$ cat src/rtl/stack_sequencer_pkg.sv
// Shared definitions for the stack sequencer: op codes, widths, FSM states and
// per-op beat helpers.
package stack_sequencer_pkg;

  localparam int ADDR_W = 32;
  localparam int DATA_W = 16;

  localparam logic [ADDR_W-1:0] SP_RESET_DEF = 32'h000F_FFFF;
  localparam logic [ADDR_W-1:0] SP_LIMIT_DEF = 32'h000F_F000;

  localparam logic [2:0] OP_NOP  = 3'd0;
  localparam logic [2:0] OP_PUSH = 3'd1;
  localparam logic [2:0] OP_POP  = 3'd2;
  localparam logic [2:0] OP_CALL = 3'd3;
  localparam logic [2:0] OP_RET  = 3'd4;
  localparam logic [2:0] OP_INT  = 3'd5;
  localparam logic [2:0] OP_RTI  = 3'd6;
  localparam logic [2:0] OP_RSVD = 3'd7;

  typedef enum logic [1:0] {
    ST_IDLE   = 2'd0,
    ST_ACCESS = 2'd1,
    ST_DONE   = 2'd2
  } state_t;

  // Number of memory beats an op needs; zero for NOP and the reserved code.
  function automatic logic [1:0] beat_count(input logic [2:0] op);
    case (op)
      OP_PUSH, OP_POP: beat_count = 2'd1;
      OP_CALL, OP_RET: beat_count = 2'd2;
      OP_INT,  OP_RTI: beat_count = 2'd3;
      default:         beat_count = 2'd0;
    endcase
  endfunction

  function automatic logic is_push(input logic [2:0] op);
    is_push = (op == OP_PUSH) || (op == OP_CALL) || (op == OP_INT);
  endfunction

endpackage

$ cat src/rtl/stack_sequencer_if.sv
// Data-memory beat port between the stack sequencer (master) and the memory
// arbiter (slave). One 16-bit word per beat, request held until ack.
interface stack_sequencer_if;

  logic                                  mem_req;
  logic                                  mem_we;
  logic [stack_sequencer_pkg::ADDR_W-1:0] mem_addr;
  logic [stack_sequencer_pkg::DATA_W-1:0] mem_wdata;
  logic                                  mem_ack;
  logic [stack_sequencer_pkg::DATA_W-1:0] mem_rdata;

  modport master (
    output mem_req, mem_we, mem_addr, mem_wdata,
    input  mem_ack, mem_rdata
  );

  modport slave (
    input  mem_req, mem_we, mem_addr, mem_wdata,
    output mem_ack, mem_rdata
  );

endinterface

$ cat src/rtl/stack_sequencer_sp_addr_unit.sv
// Combinational beat address and post-beat SP: writes go to mem[sp] then
// decrement, reads come from mem[sp+1] then increment.
module sp_addr_unit
  import stack_sequencer_pkg::*;
(
  input  logic [ADDR_W-1:0] sp,
  input  logic              is_write,
  output logic [ADDR_W-1:0] addr,
  output logic [ADDR_W-1:0] sp_next
);

  always_comb begin
    if (is_write) begin
      addr    = sp;
      sp_next = sp - ADDR_W'(1);
    end else begin
      addr    = sp + ADDR_W'(1);
      sp_next = sp + ADDR_W'(1);
    end
  end

endmodule

$ cat src/rtl/stack_sequencer.sv
// Stack sequencer: owns SP, turns PUSH/POP/CALL/RET/INT/RTI into 16-bit memory
// beats and stalls decode while busy. Widths are fixed at 32-bit PC / 16-bit words.
module stack_sequencer
  import stack_sequencer_pkg::*;
#(
  parameter logic [ADDR_W-1:0] SP_RESET = SP_RESET_DEF,
  parameter logic [ADDR_W-1:0] SP_LIMIT = SP_LIMIT_DEF
) (
  input  logic                clk,
  input  logic                rst_n,
  input  logic                op_valid,
  input  logic [2:0]          op_code,
  output logic                op_ready,
  input  logic [DATA_W-1:0]   push_data,
  input  logic [ADDR_W-1:0]   pc_in,
  input  logic [3:0]          flags_in,
  stack_sequencer_if.master   mem,
  output logic                pop_valid,
  output logic [DATA_W-1:0]   pop_data,
  output logic                pc_valid,
  output logic [ADDR_W-1:0]   pc_out,
  output logic                flags_valid,
  output logic [3:0]          flags_out,
  output logic [ADDR_W-1:0]   sp,
  output logic                stall,
  output logic                stack_fault
);

  state_t              state_q, state_d;
  logic [2:0]          op_q;
  logic [1:0]          beat_q;
  logic [ADDR_W-1:0]   sp_q;
  logic [ADDR_W-1:0]   pc_q;
  logic [3:0]          flags_q;
  logic [DATA_W-1:0]   data_q;
  logic                fault_q;
  logic [DATA_W-1:0]   pop_data_q;
  logic [ADDR_W-1:0]   pc_out_q;
  logic [3:0]          flags_out_q;

  logic                accept, legal, go;
  logic [1:0]          n_in;
  logic                beat_write, beat_done, last_beat;
  logic [ADDR_W-1:0]   beat_addr, sp_next;
  logic [DATA_W-1:0]   wdata;
  logic [ADDR_W-1:0]   pc_cap;
  logic [3:0]          flags_cap;
  logic [DATA_W-1:0]   data_cap;

  // Bounds are checked once at accept so SP can never leave [SP_LIMIT-1, SP_RESET].
  assign accept = op_valid && (state_q == ST_IDLE);
  assign n_in   = beat_count(op_code);
  assign legal  = is_push(op_code)
                ? ((sp_q - SP_LIMIT + ADDR_W'(1)) >= ADDR_W'(n_in))
                : ((SP_RESET - sp_q) >= ADDR_W'(n_in));
  assign go     = accept && legal && (n_in != 2'd0);

  assign beat_write = is_push(op_q);
  assign beat_done  = (state_q == ST_ACCESS) && mem.mem_ack;
  assign last_beat  = (beat_q == (beat_count(op_q) - 2'd1));

  sp_addr_unit u_sp_addr (
    .sp       (sp_q),
    .is_write (beat_write),
    .addr     (beat_addr),
    .sp_next  (sp_next)
  );

  // NOTE: every signal driven here gets a default first so no path leaves it
  // unassigned; otherwise synthesis infers a latch.
  always_comb begin
    wdata     = '0;
    pc_cap    = pc_q;
    flags_cap = flags_q;
    data_cap  = data_q;
    case (op_q)
      OP_PUSH: wdata = data_q;
      OP_CALL: wdata = (beat_q == 2'd0) ? pc_q[31:16] : pc_q[15:0];
      OP_INT: begin
        case (beat_q)
          2'd0:    wdata = {12'h000, flags_q};
          2'd1:    wdata = pc_q[31:16];
          default: wdata = pc_q[15:0];
        endcase
      end
      default: wdata = '0;
    endcase
    if (beat_done && !beat_write) begin
      if (op_q == OP_POP) begin
        data_cap = mem.mem_rdata;
      end else begin
        case (beat_q)
          2'd0:    pc_cap[15:0]  = mem.mem_rdata;
          2'd1:    pc_cap[31:16] = mem.mem_rdata;
          default: flags_cap     = mem.mem_rdata[3:0];
        endcase
      end
    end
  end

  always_comb begin
    state_d = state_q;
    case (state_q)
      ST_IDLE:   if (go) state_d = ST_ACCESS;
      ST_ACCESS: if (beat_done && last_beat) state_d = ST_DONE;
      ST_DONE:   state_d = ST_IDLE;
      default:   state_d = ST_IDLE;
    endcase
  end

  // NOTE: sequential state uses non-blocking assignments so every register
  // samples pre-edge values regardless of statement order.
  always_ff @(posedge clk or negedge rst_n) begin
    if (!rst_n) state_q <= ST_IDLE;
    else        state_q <= state_d;
  end

  always_ff @(posedge clk or negedge rst_n) begin
    if (!rst_n) begin
      op_q        <= OP_NOP;
      beat_q      <= 2'd0;
      sp_q        <= SP_RESET;
      pc_q        <= '0;
      flags_q     <= '0;
      data_q      <= '0;
      fault_q     <= 1'b0;
      pop_data_q  <= '0;
      pc_out_q    <= '0;
      flags_out_q <= '0;
    end else begin
      fault_q <= accept && !legal;
      if (go) begin
        op_q    <= op_code;
        beat_q  <= 2'd0;
        pc_q    <= pc_in;
        flags_q <= flags_in;
        data_q  <= push_data;
      end else if (beat_done) begin
        sp_q    <= sp_next;
        beat_q  <= beat_q + 2'd1;
        pc_q    <= pc_cap;
        flags_q <= flags_cap;
        data_q  <= data_cap;
        // Results become visible together in DONE; held until the next producer.
        if (last_beat) begin
          case (op_q)
            OP_POP: pop_data_q <= data_cap;
            OP_RET: pc_out_q   <= pc_cap;
            OP_RTI: begin
              pc_out_q    <= pc_cap;
              flags_out_q <= flags_cap;
            end
            default: ;
          endcase
        end
      end
    end
  end

  assign op_ready      = (state_q == ST_IDLE);
  assign stall         = !op_ready;
  assign mem.mem_req   = (state_q == ST_ACCESS);
  assign mem.mem_we    = mem.mem_req && beat_write;
  assign mem.mem_addr  = mem.mem_req ? beat_addr : '0;
  assign mem.mem_wdata = (mem.mem_req && beat_write) ? wdata : '0;

  assign pop_valid   = (state_q == ST_DONE) && (op_q == OP_POP);
  assign pc_valid    = (state_q == ST_DONE) && ((op_q == OP_RET) || (op_q == OP_RTI));
  assign flags_valid = (state_q == ST_DONE) && (op_q == OP_RTI);
  assign pop_data    = pop_data_q;
  assign pc_out      = pc_out_q;
  assign flags_out   = flags_out_q;
  assign sp          = sp_q;
  assign stack_fault = fault_q;

endmodule

$ cat src/flat_wrapper.sv
// flat-port wrapper written by rule: the top's interface ports become plain ports
module stack_sequencer_flat import stack_sequencer_pkg::*;
#(
  parameter logic [ADDR_W-1:0] SP_RESET = SP_RESET_DEF,
  parameter logic [ADDR_W-1:0] SP_LIMIT = SP_LIMIT_DEF
)
  (clk, rst_n, op_valid, op_code, op_ready, push_data, pc_in, flags_in, pop_valid, pop_data, pc_valid, pc_out, flags_valid, flags_out, sp, stall, stack_fault, mem_mem_req, mem_mem_we, mem_mem_addr, mem_mem_wdata, mem_mem_ack, mem_mem_rdata);
  stack_sequencer_if mem_i ();
  input  logic clk;
  input  logic rst_n;
  input  logic op_valid;
  input  logic [2:0] op_code;
  output logic op_ready;
  input  logic [DATA_W-1:0] push_data;
  input  logic [ADDR_W-1:0] pc_in;
  input  logic [3:0] flags_in;
  output logic pop_valid;
  output logic [DATA_W-1:0] pop_data;
  output logic pc_valid;
  output logic [ADDR_W-1:0] pc_out;
  output logic flags_valid;
  output logic [3:0] flags_out;
  output logic [ADDR_W-1:0] sp;
  output logic stall;
  output logic stack_fault;
  output wire logic [$bits(mem_i.mem_req)-1:0] mem_mem_req;
  output wire logic [$bits(mem_i.mem_we)-1:0] mem_mem_we;
  output wire logic [$bits(mem_i.mem_addr)-1:0] mem_mem_addr;
  output wire logic [$bits(mem_i.mem_wdata)-1:0] mem_mem_wdata;
  input wire logic [$bits(mem_i.mem_ack)-1:0] mem_mem_ack;
  input wire logic [$bits(mem_i.mem_rdata)-1:0] mem_mem_rdata;
  assign mem_mem_req = mem_i.mem_req;
  assign mem_mem_we = mem_i.mem_we;
  assign mem_mem_addr = mem_i.mem_addr;
  assign mem_mem_wdata = mem_i.mem_wdata;
  assign mem_i.mem_ack = mem_mem_ack;
  assign mem_i.mem_rdata = mem_mem_rdata;
  stack_sequencer #(.SP_RESET(SP_RESET), .SP_LIMIT(SP_LIMIT)) u_core (.clk(clk), .rst_n(rst_n), .op_valid(op_valid), .op_code(op_code), .op_ready(op_ready), .push_data(push_data), .pc_in(pc_in), .flags_in(flags_in), .mem(mem_i), .pop_valid(pop_valid), .pop_data(pop_data), .pc_valid(pc_valid), .pc_out(pc_out), .flags_valid(flags_valid), .flags_out(flags_out), .sp(sp), .stall(stall), .stack_fault(stack_fault));
endmodule
$ cat config.mk
export PLATFORM = ihp-sg13g2
export DESIGN_NAME = stack_sequencer_flat
export DESIGN_NICKNAME = d
export VERILOG_FILES = /design/src/rtl/stack_sequencer_pkg.sv /design/src/rtl/stack_sequencer_if.sv /design/src/rtl/stack_sequencer_sp_addr_unit.sv /design/src/rtl/stack_sequencer.sv /design/src/flat_wrapper.sv
export SDC_FILE = /design/constraint.sdc
export NUM_CORES = 1
export LEC_CHECK = 0
export ABC_AREA = 1
export BUFFER_PORTS_ARGS = -buffer_cell sg13g2_buf_2
export CORE_MARGIN = 20
export CORE_UTILIZATION = 46
export CTS_CLUSTER_DIAMETER = 60
export DETAILED_ROUTE_END_ITERATION = 10
export PLACE_DENSITY = 0.74
export SETUP_SLACK_MARGIN = 0.02
export SLEW_MARGIN = 20
export SYNTH_ARGS = -nofsm -noshare
export SYNTH_HDL_FRONTEND = slang
export SYNTH_SLANG_ARGS = --single-unit
$ cat constraint.sdc
create_clock -name clk -period 2 [get_ports clk]
set_input_delay 0.6 -clock clk [delete_from_list [all_inputs] [get_ports clk]]
set_output_delay 0.6 -clock clk [all_outputs]
set_load 0.1 [all_outputs]
==> results.json, run 1 <==
{
  "cp.arrival_ns": 1.98,
  "core_area_um2": 36300,
  "fin_crit_ns": 2.58,
  "crit_family": "simple AND/OR/NAND/NOR gates",
  "grt_pass1_vias": 10400,
  "grt_start_max_net_pins": 17,
  "nets": 1823,
  "ys_warn_count": 1,
  "peakVddDrop_v": 0.0123,
  "multi_input_area_um2": 9060,
  "crit_buf_inv": 2,
  "dr_wl_metal4_um": 5470,
  "synth_nets": 1302,
  "syn_inst": 1227,
  "clock_path_buffers": 3,
  "grt_usage_pct": 12.3,
  "dp_slack_ns": -0.186,
  "fin_ws_ns": -0.580,
  "ys_ff_latch": 144,
  "maxCapViolCount": 0,
  "ys_seq_area_share_pct": 41.5,
  "gp_congestion": 0.563,
  "total_power_uw": 23600,
  "finalHoldViolations": 0,
  "rows": 50,
  "worstSetupPathType": "reg2out",
  "endpoint_kind": "output port",
  "detailroute.via_count": 11500,
  "p_leak_uw": 0.934,
  "dp_hpwl_um": 39500,
  "cp_max_fo": 3,
  "clk_pin_slew_worst_paths_ns": 0.03,
  "grt_pass1_wl_um": 76900,
  "antenna_found_initial": 0,
  "die_x_um": 232,
  "cts-buffers-inserted": 49,
  "metal3WireLength_um": 22900,
  "tightest_slew_ns": 0.298,
  "ios": 215,
  "crit_path_start_kind": "register",
  "powerDensity_nw_per_um2": 908,
  "layout_common_cells": "237 x buf_1, 214 x buf_2, 194 x nand2_1",
  "die_h_um": 232,
  "syn_area_um2": 17000,
  "wl_metal2_um": 26900,
  "area_growth_pct": 52.5,
  "drv_fanout": 1,
  "layout-drive-gt1-share_pct": 36.0,
  "hold_path.class": "reg2reg",
  "seqCellArea_um2": 7090,
  "finalSetupViolations": 107,
  "syn_avg_cell_area_um2": 13.9,
  "ant_nets": 0,
  "cts_tree": "built",
  "maxSlewViolCount": 0,
  "fin_crit_sh_pct": 129,
  "initial_core_util_pct": 46.9,
  "wirelength_um": 55300,
  "rsz0062_at_grt": "true",
  "crit_chain": "nor2_2, nand3_1, nor2_2, nand3_1, buf_1, nor2_2, nand2_2, nor2b_2, a21oi_1, o21ai_1, o21ai_1, and2_2, buf_16",
  "fillers": 1512,
  "wl_per_cell_um": 31.4,
  "die_area_um2": 54000,
  "overflow": 0,
  "dr.pass1.iters": 5,
  "finalCoreUtilization_pct": 71.5,
  "tap_cells": 0,
  "critPathSlowestCell": "dfrbpq_2",
  "cpMostUsedCell": "nor2_2",
  "insertedDiodeCount": 0,
  "critical_path_required_ns": 1.40,
  "fin_skew_ns": 0.00990,
  "cts_max_level": 5,
  "slew_headroom_pct": 88.1,
  "detail_route.vias_per_cell": 6.53,
  "cts-root-buf": "buf_8",
  "fmax_ghz": 0.388,
  "port_buffers": 214,
  "drc": 0,
  "status": "finished, violations left",
  "violations": "max-fanout violations, negative setup slack",
  "clk_latency_ns": 0.37,
  "cts_hold_buf": 0,
  "slowest_delay_ns": 0.18,
  "drtIter0Drc": 1225,
  "cts_sinks": 144,
  "final_common_cell": "buf_1",
  "whs_ns": 0.313,
  "setup-tns-final_ns": -32.63,
  "synth_cell_types": 32
}
registers in the layout, summed over array words and instances (netlist names), 2 cells and up:
name,count
u_core.data_q,16
u_core.sp,32
u_core.flags_q,4
u_core.state_q,2
u_core.pc_out,32
u_core.pop_data,16
u_core.op_q,3
u_core.beat_q,2
u_core.flags_out,4
u_core.pc_q,32
layer usage:
| layer | vias up | global-route usage (%) | part of all wire, % |
|---|---|---|---|
| Metal1 | 5273 | - | - |
| Metal2 | 5414 | 31.5 | 49 |
| Metal3 | 815 | 18.6 | 41 |
| Metal4 | 12 | 0.742 | 9.9 |
| Metal5 | - | 0 | 0.16 |
where the power goes:
part / switching, µW / internal, µW
combinational: 8740 / 5210
clock: 1100 / 2390
sequential: 591 / 5520
total: 10400 / 13100
layout make-up:
cell class | count | share of cell area, %
sequential | 144 | 27.3
timing repair buffer | 560 | 28.8
inverter | 109 | 2.85
clock inverter | 16 | 0.336
clock buffer | 49 | 5.80
multi-input combinational | 884 | 34.9
synthesized netlist by cell type (all sizes together):
cell type / count / share of area, %
nand2b: 8 / 0.43
and2: 5 / 0.27
nor4: 7 / 0.45
or2: 3 / 0.16
nor2b: 8 / 0.47
and3: 3 / 0.22
a22oi: 18 / 1.1
nand3b: 2 / 0.15
xnor2: 21 / 1.8
nor2: 110 / 4.9
dfrbpq: 144 / 41
a21oi: 78 / 4.2
a221oi: 13 / 1.1
nand2: 307 / 14
mux2: 54 / 5.8
inv: 109 / 3.5
o21ai: 109 / 5.8
nor3: 23 / 1.5
nand4: 69 / 4.4
nand3: 42 / 2.2
a21o: 4 / 0.30
buf: 90 / 5.8
stage by stage:
stage                     std cells  area [µm²]
final                          1762       25900
after global routing           1762       25900
after CTS                      1737       24800
after detailed placement       1609       22300
after global placement         1609       22300
after floorplan                1227       17500
kinds of logic (layout without fill, tap and decap cells):
family | after synthesis | count (layout) | synth area share [%]
buffers and inverters | 199 | 734 | 9.32
AND/OR/NAND/NOR | 587 | 587 | 29.2
XOR/XNOR | 21 | 21 | 1.79
multiplexers | 54 | 54 | 5.76
flip-flops | 144 | 144 | 41.5
AO/OA/AOI/OAI | 222 | 222 | 12.5
path summary, 6_finish.rpt:
| check | startpoint | endpoint | slack (ns) | cells after the start |
|---|---|---|---|---|
| min in group asynchronous | rst_n | u_core.pc_out[27] | 0.65 | 2 |
| hold reg to reg | u_core.pop_data[12] | u_core.pop_data[12] | 0.31 | 1 |
| setup reg to reg | u_core.sp[6] | u_core.sp[25] | -0.52 | 29 |
| hold / removal | u_core.pop_data[12] | u_core.pop_data[12] | 0.31 | 1 |
| setup / recovery | u_core.sp[6] | mem_mem_addr[24] | -0.58 | 13 |
| max in group asynchronous | rst_n | u_core.flags_out[0] | 0.91 | 3 |
repair_timing:
action	CTS	global route
gates resized for setup	105	154
setup endpoints to repair	108	124
setup buffers	65	43
pin swaps	51	64
worst reg2reg max path, delay by kind of cell (launching register included):
kind	cells	stage delay (ns)
buf+inv	18	1.25
simple gates	9	0.83
flops	1	0.18
compound gates	2	0.13
(Power assumes the default switching activity.)
==> run 2: changes to the inputs <==
ABC_AREA = not set   (was 1)
==> run 2 against run 1 <==
Compared with the run above:
- the run still ends with max-fanout violations, negative setup slack unresolved
- worst setup slack gained 0.062 ns
- sequential power shrank 3.8%
- register-to-register slack gained 0.06 ns
- cell area decreased by 7.9%
- hold slack worse by 0.0048 ns
- synthesized cell count fell by 16%
- via count down 16%
- clock power down 2%
- highest routed layer unchanged
==> results.json, run 2 <==
{
  "crit_path_start_kind": "register",
  "powerDensity_nw_per_um2": 741,
  "synthFlopType": "dfrbpq_1",
  "cp.arrival_ns": 1.92,
  "seqCellArea_um2": 7090,
  "slew_headroom_pct": 88.8,
  "crit_family": "simple AND/OR/NAND/NOR gates",
  "grt_start_max_net_pins": 17,
  "crit_chain": "nor4_2, buf_1, nand3_1, buf_2, nor4_2, buf_2, nand3_1, xor2_1, nor2_2, buf_16",
  "synth.most_common_cell": "a21oi_1",
  "ys_ff_latch": 144,
  "overflow": 0,
  "wirelength_um": 48100,
  "cts-buffers-inserted": 49,
  "fin_ws_ns": -0.518,
  "synth_top_area_share_pct": 43.6,
  "grt_pass1_vias": 9419,
  "fin_crit_ns": 2.52,
  "antenna_found_initial": 0,
  "clk_latency_ns": 0.37,
  "finalSetupViolations": 45,
  "metal4_usage_pct": 0.340,
  "die_h_um": 228,
  "grt_usage_pct": 11.7,
  "cts-root-buf": "buf_8",
  "fin_skew_ns": 0.00822,
  "dp_hpwl_um": 36200,
  "core_area_um2": 34000,
  "p_leak_uw": 0.889,
  "metal3WireLength_um": 21700,
  "cts_max_level": 5,
  "synth_top_area_cell": "dfrbpq_1",
  "wl_metal2_um": 23100,
  "violations": "max-fanout violations, negative setup slack",
  "synth_comb_area_leader": "simple AND/OR/NAND/NOR gates",
  "fillers": 1441,
  "tap_cells": 0,
  "dr_wl_metal4_um": 3160,
  "tightest_slew_ns": 0.282,
  "cts_sinks": 144,
  "ios": 215,
  "maxCapViolCount": 0,
  "initial_core_util_pct": 47.7,
  "wl_per_cell_um": 32.1,
  "metal3_usage_pct": 19.5,
  "rows": 48,
  "cp_max_fo": 4,
  "grt-busiest-layer": "Metal2",
  "clk_pin_slew_worst_paths_ns": 0.02,
  "synthXorXnorAreaFrac_pct": 4.48,
  "syn_area_um2": 16200,
  "drc": 0,
  "whs_ns": 0.309,
  "clock_path_buffers": 3,
  "gp_congestion": 0.549,
  "setup-tns-final_ns": -12.86,
  "cts_hold_buf": 0,
  "detail_route.vias_per_cell": 6.43,
  "detailroute.via_count": 9616,
  "insertedDiodeCount": 0,
  "synth_cell_types": 35,
  "synthSimpleGateAreaFrac_pct": 20.3,
  "synth-compound-area-share_pct": 14.3,
  "multi_input_area_um2": 8470,
  "final_cells": 1496,
  "rsz0062_at_grt": "true",
  "final_common_cell": "buf_2",
  "ys_warn_count": 1,
  "area_growth_pct": 47.5,
  "critPathSlowestCell": "nor4_2",
  "hold_path.class": "reg2reg",
  "peakVddDrop_v": 0.0165,
  "layout-drive-gt1-share_pct": 33.2,
  "drtIter0Drc": 686,
  "critical_path_required_ns": 1.40,
  "finalHoldViolations": 0,
  "grt_pass1_wl_um": 69200,
  "nets": 1557,
  "synth_common_cells": "148 x a21oi_1, 144 x dfrbpq_1, 90 x mux2_1",
  "dp_cells": 1341,
  "status": "finished, violations left",
  "cts_tree": "built",
  "fin_crit_sh_pct": 126,
  "syn_inst": 1029,
  "fmax_ghz": 0.397,
  "crit_buf_inv": 4,
  "endpoint_kind": "output port",
  "ys_seq_area_share_pct": 43.6,
  "syn_avg_cell_area_um2": 15.7,
  "worstSetupPathType": "reg2out",
  "die_area_um2": 51800,
  "drv_fanout": 1,
  "grt.metal2_usage_pct": 27.8,
  "die_x_um": 228,
  "port_buffers": 214,
  "slowest_delay_ns": 0.20,
  "maxSlewViolCount": 0,
  "ant_nets": 0,
  "dr.pass1.iters": 5,
  "synth_area_leaders": "dfrbpq_1 44%, mux2_1 10%, a21oi_1 8.3%",
  "synth_nets": 1104,
  "synthMuxAreaShare_pct": 10.1,
  "layout_common_cells": "215 x buf_2, 205 x buf_1, 125 x dfrbpq_1"
}
run 2: changes by cell type after synthesis, moves of 13 or more:
cell	delta
nor2b_1	+17
and2_1	+24
xnor2_1	+13
a21oi_1	+70
mux2_1	+36
inv_1	-76
nand2_1	-186
nand4_1	-59
o21ai_1	-72
nand2_2	-38
and3_1	+18
nor3_1	+13
xor2_1	+16
run 2: layout make-up:
type,instances,area share (%)
timing repair buffer,511,27.5
clock inverter,16,0.365
clock buffer,49,6.30
sequential,144,29.7
multi-input combinational,746,35.5
inverter,30,0.699
run 2: worst paths after layout:
kind	slack, ns	depth (start not counted)	start	endpoint
min reg2reg	0.31	2	u_core.pc_out[14]	u_core.pc_out[14]
max reg2reg	-0.46	26	u_core.sp[0]	u_core.sp[21]
max	-0.52	10	u_core.sp[5]	mem_mem_addr[27]
max in group asynchronous	0.89	3	rst_n	u_core.pc_out[11]
min in group asynchronous	0.64	2	rst_n	u_core.flags_out[1]
min	0.31	2	u_core.pc_out[14]	u_core.pc_out[14]
run 2: per-stage QoR:
stage	worst slack, ns	cell area [µm²]	util [%]	power, µW
after floorplan	-0.313	16600	-	11000
after global placement	-0.0261	20800	61.2	13300
after detailed placement	-0.110	20800	61.3	13500
after CTS	-0.426	23200	68.3	17300
after global routing	-0.671	23900	70.3	18300
final	-0.518	23900	70.3	17700
run 2: per-layer routing:
layer   share of wire (%)  up-vias
Metal1                  -     4596
Metal2                 48     4527
Metal3                 45      477
Metal4                6.6       16
Metal5               0.24        -
run 2: logic make-up (layout without fill, tap and decap cells):
| kind of cell | Yosys count | count (layout) |
|---|---|---|
| xor gates and xnor gates | 50 | 50 |
| AOI/OAI and AO/OA | 238 | 238 |
| DFF | 144 | 144 |
| and+or+nand+nor | 368 | 368 |
| muxes | 90 | 90 |
| buffers and inverters | 139 | 606 |
run 2: timing repair:
item                                    4_1_cts  5_1_grt
pin swaps                                    44       54
gates resized for setup                      74      109
endpoints found under the setup margin       89      115
setup buffers                                68       47
run 2: worst reg2reg max path, stage by stage (launching register included):
cell,delay (ns)
dfrbpq_2,0.20
nor4_2,0.22
buf_2,0.14
and3_2,0.15
nand2_2,0.08
nor2_2,0.09
buf_1,0.08
buf_1,0.06
buf_1,0.06
buf_1,0.07
buf_1,0.07
buf_1,0.07
buf_1,0.06
buf_1,0.08
buf_1,0.08
buf_1,0.07
buf_1,0.06
buf_1,0.07
buf_1,0.06
buf_1,0.06
buf_2,0.07
buf_2,0.07
buf_2,0.06
buf_2,0.06
buf_2,0.07
o21ai_1,0.07
xnor2_1,0.11
run 2: report_power, final:
part | switching (µW) | total (µW) | internal (µW)
logic | 5370 | 8390 | 3020
registers | 456 | 5880 | 5420
clock network | 1040 | 3440 | 2390
